**src/rtl/control_step_sequencer.sv**
```systemverilog
// One-hot T-step generator for the multi-cycle control unit.
// Optional stall-cycle counter built only when SEQ_STALL_COUNT_EN is defined.
module control_step_sequencer #(
   parameter  int MAX_STEPS = 8,
   localparam int STEP_W    = (MAX_STEPS > 2) ? $clog2(MAX_STEPS) : 1
) (
   input  logic                 iClk,
   input  logic                 nRst,
   input  logic                 iRun,
   input  logic                 iHalt,
   input  logic                 iStall,
   input  logic                 iEnd,
   input  logic [STEP_W-1:0]    iLastStep,
   output logic [MAX_STEPS-1:0] oStep,
   output logic [STEP_W-1:0]    oStepIdx,
   output logic                 oFetch,
   output logic                 oInstrDone,
   output logic                 oHalted,
   output logic                 oBusy,
   output logic                 oFault,
   output logic [15:0]          oStallCount
);

   typedef enum logic [1:0] {
      IDLE   = 2'd0,
      RUN    = 2'd1,
      HALTED = 2'd2
   } state_t;

   localparam logic [STEP_W-1:0] LAST = STEP_W'(MAX_STEPS - 1);

   state_t            state;
   state_t            state_nxt;
   logic [STEP_W-1:0] step;
   logic [STEP_W-1:0] step_nxt;
   logic              pend;
   logic              pend_nxt;
   logic              done;
   logic              done_nxt;
   logic              fault;
   logic              fault_nxt;
   logic              complete;
   logic              overrun;

   always_ff @(posedge iClk) begin
      if (!nRst) begin
         state <= IDLE;
         step  <= '0;
         pend  <= 1'b0;
         done  <= 1'b0;
         fault <= 1'b0;
      end else begin
         state <= state_nxt;
         step  <= step_nxt;
         pend  <= pend_nxt;
         done  <= done_nxt;
         fault <= fault_nxt;
      end
   end

   // T0 ignores iLastStep: decode has not produced it yet.
   always_comb begin
      complete = iEnd
               || ((step != '0) && (step >= iLastStep))
               || (step == LAST);
      overrun  = (step == LAST) && !iEnd && (iLastStep > LAST);
   end

   always_comb begin
      state_nxt = state;
      step_nxt  = step;
      pend_nxt  = pend;
      done_nxt  = 1'b0;
      fault_nxt = fault;
      unique case (state)
         IDLE: begin
            if (iRun) begin
               state_nxt = RUN;
               step_nxt  = '0;
            end
         end
         RUN: begin
            if (iHalt)
               pend_nxt = 1'b1;
            if (!iStall) begin
               if (complete) begin
                  done_nxt = 1'b1;
                  step_nxt = '0;
                  if (overrun)
                     fault_nxt = 1'b1;
                  if (pend || iHalt) begin
                     state_nxt = HALTED;
                     pend_nxt  = 1'b0;
                  end
               end else begin
                  step_nxt = step + 1'b1;
               end
            end
         end
         HALTED: begin
            step_nxt = '0;
            if (iRun) begin
               state_nxt = RUN;
               pend_nxt  = 1'b0;
            end
         end
         default: begin
            state_nxt = IDLE;
            step_nxt  = '0;
         end
      endcase
   end

   always_comb begin
      oStep      = '0;
      oStepIdx   = step;
      oFetch     = 1'b0;
      oBusy      = 1'b0;
      oHalted    = 1'b0;
      oInstrDone = done;
      oFault     = fault;
      if (state == RUN) begin
         oStep  = MAX_STEPS'(1) << step;
         oFetch = (step == '0);
         oBusy  = 1'b1;
      end
      if (state == HALTED)
         oHalted = 1'b1;
   end

`ifdef SEQ_STALL_COUNT_EN
   logic [15:0] stall_cnt;

   always_ff @(posedge iClk) begin
      if (!nRst)
         stall_cnt <= '0;
      else if ((state == RUN) && iStall && (stall_cnt != 16'hFFFF))
         stall_cnt <= stall_cnt + 16'd1;
   end

   assign oStallCount = stall_cnt;
`else
   assign oStallCount = 16'd0;
`endif

endmodule

```
**config.mk**
```make
export PLATFORM = ihp-sg13g2
export DESIGN_NAME = control_step_sequencer
export DESIGN_NICKNAME = d
export VERILOG_FILES = /design/src/rtl/control_step_sequencer.sv
export SDC_FILE = /design/constraint.sdc
export NUM_CORES = 1
export LEC_CHECK = 0
export ABC_CLOCK_PERIOD_IN_PS = 2800
export BUFFER_PORTS_ARGS = -buffer_cell sg13g2_buf_2
export CAP_MARGIN = 0
export CORE_AREA = 18 18 81 84
export CTS_BUF_LIST = sg13g2_buf_8
export DETAILED_ROUTE_END_ITERATION = 8
export DIE_AREA = 0 0 99 102
export MAX_ROUTING_LAYER = Metal4
export PLACE_DENSITY = 0.66
export RECOVER_POWER = 50
export SLEW_MARGIN = 20
export SYNTH_ARGS = -nofsm -noshare
export SYNTH_HDL_FRONTEND = slang
export SYNTH_SLANG_ARGS = --single-unit
```
**constraint.sdc**
```tcl
create_clock -name iClk -period 2.8 [get_ports iClk]
set_input_delay 0.28 -clock iClk [delete_from_list [all_inputs] [get_ports iClk]]
set_output_delay 0.28 -clock iClk [all_outputs]
set_load 0.05 [all_outputs]
```
Yosys cells after proc, flatten, opt, wreduce, memory -nomap -nowiden
Index checks and enable logic that the tools add are counted.
- equal/unequal tests: 9
- magnitude comparators: 1
- shifts and indexed selects: 1
- add/sub/neg operators: 1
- muxes and demuxes: 20
- bitwise operators: 2
- reduce and logical (&&, ||, !) cells: 13
- operator list (kind ; count):
    $ne A2 B2 Y1 const B ; 5
    $mux W1 ; 9
    $mux W3 ; 3
    $mux W2 ; 4
    $mux W8 ; 1
    $shl A1 B3 Y8 const A ; 1
    $pmux W3 S2 ; 1
    $pmux W2 S2 ; 1
    $reduce_and A2 Y1 ; 2
    $reduce_and A4 Y1 ; 1
    $add A3 B1 Y3 const B ; 1
    $eq A3 B3 Y1 const B ; 1
    $ge A3 B3 Y1 ; 1
    $logic_not A3 Y1 ; 1
    $logic_or A1 B1 Y1 ; 3
    $reduce_bool A3 Y1 ; 1
    $reduce_or A3 Y1 ; 1
    $eq A2 B1 Y1 const B ; 1
    $eq A2 B2 Y1 const B ; 1
    $logic_not A2 Y1 ; 1
    $ne A2 B1 Y1 const B ; 1
    $not A1 Y1 ; 2
    $pmux W1 S2 ; 1
    $reduce_bool A2 Y1 ; 1
    2 further kinds ; 2
- input port bits: 9
- register bits: 7

Depth between registers and ports, before layout
Gate-level depths: netlist of run 1.
- word-level depth: 7
- mapped depth: 6
- depth with buffers taken out: 5

Least setup slack after synthesis of run 1
Ideal clock, no wire load.
- path kind: register -> output
- from: register state[1]
- to: output oStep[0]
- arrival: 1562 ps
- cell stages (with the launch flop): 6
- required time: 2520 ps
- setup slack: 958 ps
- path through: dfrbpq_1 nand2b_1 inv_1 nand2b_1 nor3_1 buf_1
- word-level cells in the longest chain between the ends: 2
- ends and longest elaborated chain (what ; RTL line ; source):
    start: declaration ; 32 ; state_t state;
    start signal: assignment ; 53 ; state <= state_nxt;
    $eq A2 B1 Y1 ; 122 ; if (state == RUN) begin
    $mux W8 ; 122 ;
    end: declaration ; 14 ; output logic [MAX_STEPS-1:0] oStep,
No other way between the ends.

Final worst setup path of run 1
Ends and elaborated chain as after synthesis.

==> results.toml, run 1 <==
[critical_path]
crit_type = "reg -> out"
end_kind = "output pin"
crit_top_cell = "nand2b_1"
cp_max_fo = 7
cp_cell_sequence = "nand2b_1 > inv_1 > nand2b_1 > nor3_1 > buf_2"
worstReg2RegStart = "oStepIdx[1]"
cp-startpoint = "state[1]"
rr_worst_depth = 5
slowest_delay_ns = 0.22
arrival_ns = 1.05
cpMaxStageDelayCell = "dfrbpq_1"
required_ns = 2.52
crit_path_start_kind = "flip-flop"

[layout]
drive_above_1_share = 0.1570
regArea_um2 = 342.9
nets = 131
fillers = 287
area_delta_synth_final_pct = 21.54
multiInputGateArea_um2 = 529.8
diodes = 0
fin_util = 0.3421

[drt]
drt_iter0_markers = 61
dr.pass1.iters = 4
metal3_length_um = 1096
post_drt_wl_per_cell_um = 19.98
vias_per_cell = 4.835
metal2_length_um = 1310
num_vias = 585
drtAntennaViolNets = 0
finalWirelength_um = 2418
drcViolationCount = 0
route.metal4.wl_um = 11

[sta]
hold_viol_final = 0
worst_pin_slew_ns = 0.3939
finalCritPeriodShare = 0.4736
fmax_ghz = 0.7541
drv_slew = 0
rsz0062_at_grt = "no"
fin_setup_tns_ns = 0
period_needed_ns = 1.326
setup_viol = 0
finalClockSkew_ns = 0.0004701
drv_fanout = 0
slew_headroom = 0.8429

[global_route]
overflow = 0
grt_pass1_vias = 633
antenna_found_initial = 0
track_usage = 0.04896
grt_pass1_wl_um = 3844
grt_max_degree = 9

[floorplanning]
initial_core_util = 0.2814
core_area_mm2 = 0.004010
die_h_um = 102
die-area_mm2 = 0.01010
die_w_um = 99
io_pins = 41
num_rows = 17
num_tap_cells = 0

[cts]
htreeDepth = 1
hold_buffers = 0
cts_setup_buffers = 0
numCtsBuffers = 3
cts_resized = 0
cts_tree = "built"
cts_sinks = 7
cts_root_buf = "buf_8"
clkLatencyLatePin_ns = 0.12
clkTransAtPathRegs_ns = 0.02
clockBufferDepth = 2

[synthesis]
synthDistinctLibCells = 22
syn_avg_cell_area_um2 = 12.54
syn_inst = 90
synth_warnings = 1
ys_seq_elements = 7
yosysSeqAreaShare = 0.3039
syn-cell-area_mm2 = 0.001129

[power_and_ir_drop]
powerDensity_mw_per_mm2 = 226.7
ir_drop_mv = 1.277
p_leak_nw = 166.5

[hold_path]
min_path_type = "reg -> reg"
hold_path_depth = 2
worstHoldStart = "pend"

[place]
hpwlAfterDp_um = 2115
gp_congestion = 0.6387
portBuffers = 23

[job]
max_cap_viol_count = 0

[run_status]
status = "completed"
==> flip-flops by register name, summed over array words and instances (netlist names) <==
name	flops
pend	1
oInstrDone	1
state	2
oStepIdx	3
==> worst paths after layout <==
| kind | to | slack [ns] |
|---|---|---|
| worst min-delay path | pend | 0.33 |
| worst max register to register | state[1] | 1.56 |
| worst min register to register | pend | 0.33 |
| worst max-delay path | oStep[0] | 1.47 |
==> layout make-up <==
class,instances,share of cell area
clock buffer,3,0.05159
clock inverter,1,0.003968
inverter,5,0.02910
multi-input combinational,56,0.3862
sequential,7,0.2500
tie,24,0.1270
timing repair buffer,25,0.1521
==> cell usage after synthesis <==
library cell  count  share of area
buf_1            18           0.12
nor3_1            9          0.072
nand2_1           8          0.051
nor2_1            8          0.051
nor2b_1           8          0.064
dfrbpq_1          7           0.30
inv_1             4          0.019
nand3b_1          4          0.045
a21oi_1           3          0.024
o21ai_1           3          0.024
or3_1             3          0.034
a21o_1            2          0.023
a221oi_1          2          0.026
nand2b_1          2          0.016
nand3_1           2          0.016
buf_16            1          0.040
buf_4             1          0.013
inv_8             1          0.016
nor4_2            1          0.019
or4_1             1          0.013
tiehi             1         0.0064
tielo             1         0.0064
==> per-stage QoR <==
step / instance area, um^2 / setup slack [ns] / power, mW / std cells / hold WS (ns)
CTS: 1397 / 1.452 / 0.3120 / 121 / 0.3355
finish: 1372 / 1.474 / 0.3110 / 121 / 0.3305
global placement: 1321 / 1.548 / 0.2026 / 117 / 0.3178
floorplan: 1288 / 0.9581 / 0.1949 / 112 / 0.2929
global route: 1372 / 1.310 / 0.3221 / 121 / 0.3502
detailed placement: 1321 / 1.533 / 0.2027 / 117 / 0.3287
==> report_power, final <==
| group | internal (mW) | switching [mW] |
|---|---|---|
| Sequential | 0.140 | 0.00268 |
| Clock | 0.0796 | 0.0289 |
| Combinational | 0.0116 | 0.0477 |
==> critical path, delay by kind of cell, from the launching register on <==
family                 cells  cell delay [ns]
and+or+nand+nor            3             0.44
buffers and inverters      2             0.27
DFF                        1             0.22
==> logic make-up (layout without fill, tap and decap cells) <==
| family | after synthesis | after routing | synth area share |
|---|---|---|---|
| AND/OR/NAND/NOR | 46 | 46 | 0.3826 |
| flip-flops | 7 | 7 | 0.3039 |
| AO/OA/AOI/OAI | 10 | 10 | 0.09646 |
| other | 2 | 24 | 0.01286 |
| buffers and inverters | 25 | 34 | 0.2042 |
==> metal layers <==
layer	vias up	global-route usage	part of all wire
Metal4	0	0	0.0045
Metal2	251	0.08369	0.54
Metal3	10	0.06020	0.45
Metal1	324	-	-
Metal5	-	-	0
==> placed cells by master, fill, tap and decap left out <==
cell,count
tielo,17
buf_2,15
buf_1,10
nor3_1,9
nand2_1,8
nor2_1,8
nor2b_1,8
dfrbpq_1,7
tiehi,7
inv_1,5
nand3b_1,4
o21ai_1,3
or3_1,3
a21oi_1,3
buf_8,3
nand2b_1,2
a21o_1,2
a221oi_1,2
nand3_1,2
inv_8,1
nor4_1,1
or4_1,1
(Power assumes the default switching activity.)
==> run 2, diff against run 1 <==
--- a/config.mk
+++ b/config.mk
@@ -5,7 +5,7 @@
 export SDC_FILE = /design/constraint.sdc
 export NUM_CORES = 1
 export LEC_CHECK = 0
-export ABC_CLOCK_PERIOD_IN_PS = 2800
+export ABC_CLOCK_PERIOD_IN_PS = 1300
 export BUFFER_PORTS_ARGS = -buffer_cell sg13g2_buf_2
 export CAP_MARGIN = 0
 export CORE_AREA = 18 18 81 84
==> constraint.sdc (replaced) <==
create_clock -name iClk -period 1.3 [get_ports iClk]
set_input_delay 0.13 -clock iClk [delete_from_list [all_inputs] [get_ports iClk]]
set_output_delay 0.13 -clock iClk [all_outputs]
set_load 0.05 [all_outputs]
==> results.toml, run 2 (synthesized netlist as in run 1, its figures left out) <==
[critical_path]
reg2reg_slack_ns = 0.18
crit_path_start_kind = "flip-flop"
arrival_ns = 1.04
worstReg2RegStart = "oStepIdx[1]"
rr_endpoint = "state[1]"
crit_type = "reg -> out"
end_kind = "output pin"
required_ns = 1.17
rr_worst_depth = 6
cp_max_fo = 7

[cts]
cts_root_buf = "buf_8"
cts_resized = 0
hold_buffers = 0
clkLatencyLatePin_ns = 0.12
cts_tree = "built"
clockBufferDepth = 2
clkTransAtPathRegs_ns = 0.03
cts_sinks = 7
cts_setup_buffers = 0
numCtsBuffers = 3
htreeDepth = 1

[sta]
drv_slew = 0
finalClockSkew_ns = 0.003858
drv_fanout = 0
period_needed_ns = 1.174
fmax_ghz = 0.8518
setup_ws_ns = 0.1260
fin_setup_tns_ns = 0
worst_hold_slack_ns = 0.2134
worst_pin_slew_ns = 0.2333
setup_viol = 0
hold_viol_final = 0
slew_headroom = 0.9070
finalCritPeriodShare = 0.9030
rsz0062_at_grt = "no"

[place]
place_ws_ns = 0.1366
hpwlAfterDp_um = 2248
gp_congestion = 0.6306
portBuffers = 23
dp_cells = 120

[drt]
dr.pass1.iters = 4
metal3_length_um = 1221
route.metal4.wl_um = 15
post_drt_wl_per_cell_um = 21.31
metal2_length_um = 1405
num_vias = 600
drcViolationCount = 0
finalWirelength_um = 2642
drtAntennaViolNets = 0
vias_per_cell = 4.839
drt_iter0_markers = 62

[job]
max_cap_viol_count = 0

[power_and_ir_drop]
ir_drop_mv = 2.930
p_leak_nw = 162.8
power_mw = 0.6834
powerDensity_mw_per_mm2 = 486.0

[floorplanning]
num_tap_cells = 0
die-area_mm2 = 0.01010
io_pins = 41
die_w_um = 99
initial_core_util = 0.2814
die_h_um = 102
num_rows = 17
core_area_mm2 = 0.004010

[run_status]
status = "completed"

[hold_path]
hold_path_depth = 3
worstHoldStart = "nRst"
min_path_type = "in -> reg"
hold_end = "state[0]"

[global_route]
grt_max_degree = 9
grt_pass1_vias = 655
antenna_found_initial = 0
track_usage = 0.05284
grt_pass1_wl_um = 4248
overflow = 0

[layout]
nets = 134
drive_above_1_share = 0.1855
diodes = 0
area_delta_synth_final_pct = 24.60
largest_register_ffs = 3
final_cell_mix = "tielo (17), buf_2 (17), buf_1 (11)"
finalNonFillerCells = 124
## run 2: worst max-delay path by stage
stage	start	end	cells after the start
5_1_grt	state[1]	oStep[2]	5
4_1_cts	state[1]	oStep[2]	5
2_1_floorplan	state[1]	oStep[0]	5
6_report	state[1]	oStep[2]	5
3_5_place_dp	oStepIdx[1]	state[1]	6
3_3_place_gp	oStepIdx[1]	state[1]	6
## run 2: layer usage
metal   global-route usage  share of wire
Metal2             0.09497           0.53
Metal3             0.06132           0.46
Metal4                   0         0.0057
Metal5                   -              0
## run 2: worst max-delay path: stages (launching register included)
cell and delay (ns):
dfrbpq_1 0.22, nand2b_1 0.15, inv_2 0.07, nand2b_1 0.16, nor3_1 0.14, buf_2 0.18
## run 2: report_power, final
part	internal (mW)	switching [mW]	total [mW]
Clock	0.172	0.0708	0.243
Combinational	0.0281	0.105	0.133
Sequential	0.302	0.00604	0.308
Total	0.502	0.181	0.683
## run 2: through the flow
step                        util  instance area (um^2)
after global routing      0.3507                  1406
after floorplan                -                  1314
after global placement    0.3371                  1352
final                     0.3507                  1406
after detailed placement  0.3371                  1352
after CTS                 0.3561                  1428
## run 2: layout make-up
| class | instances | area [um^2] |
|---|---|---|
| clock buffer | 3 | 70.76 |
| clock inverter | 1 | 5.443 |
| multi-input combinational | 56 | 537.1 |
| fill | 292 | 2604 |
| timing repair buffer | 28 | 234.1 |
| sequential | 7 | 342.9 |
| inverter | 5 | 41.73 |
| tie | 24 | 174.2 |
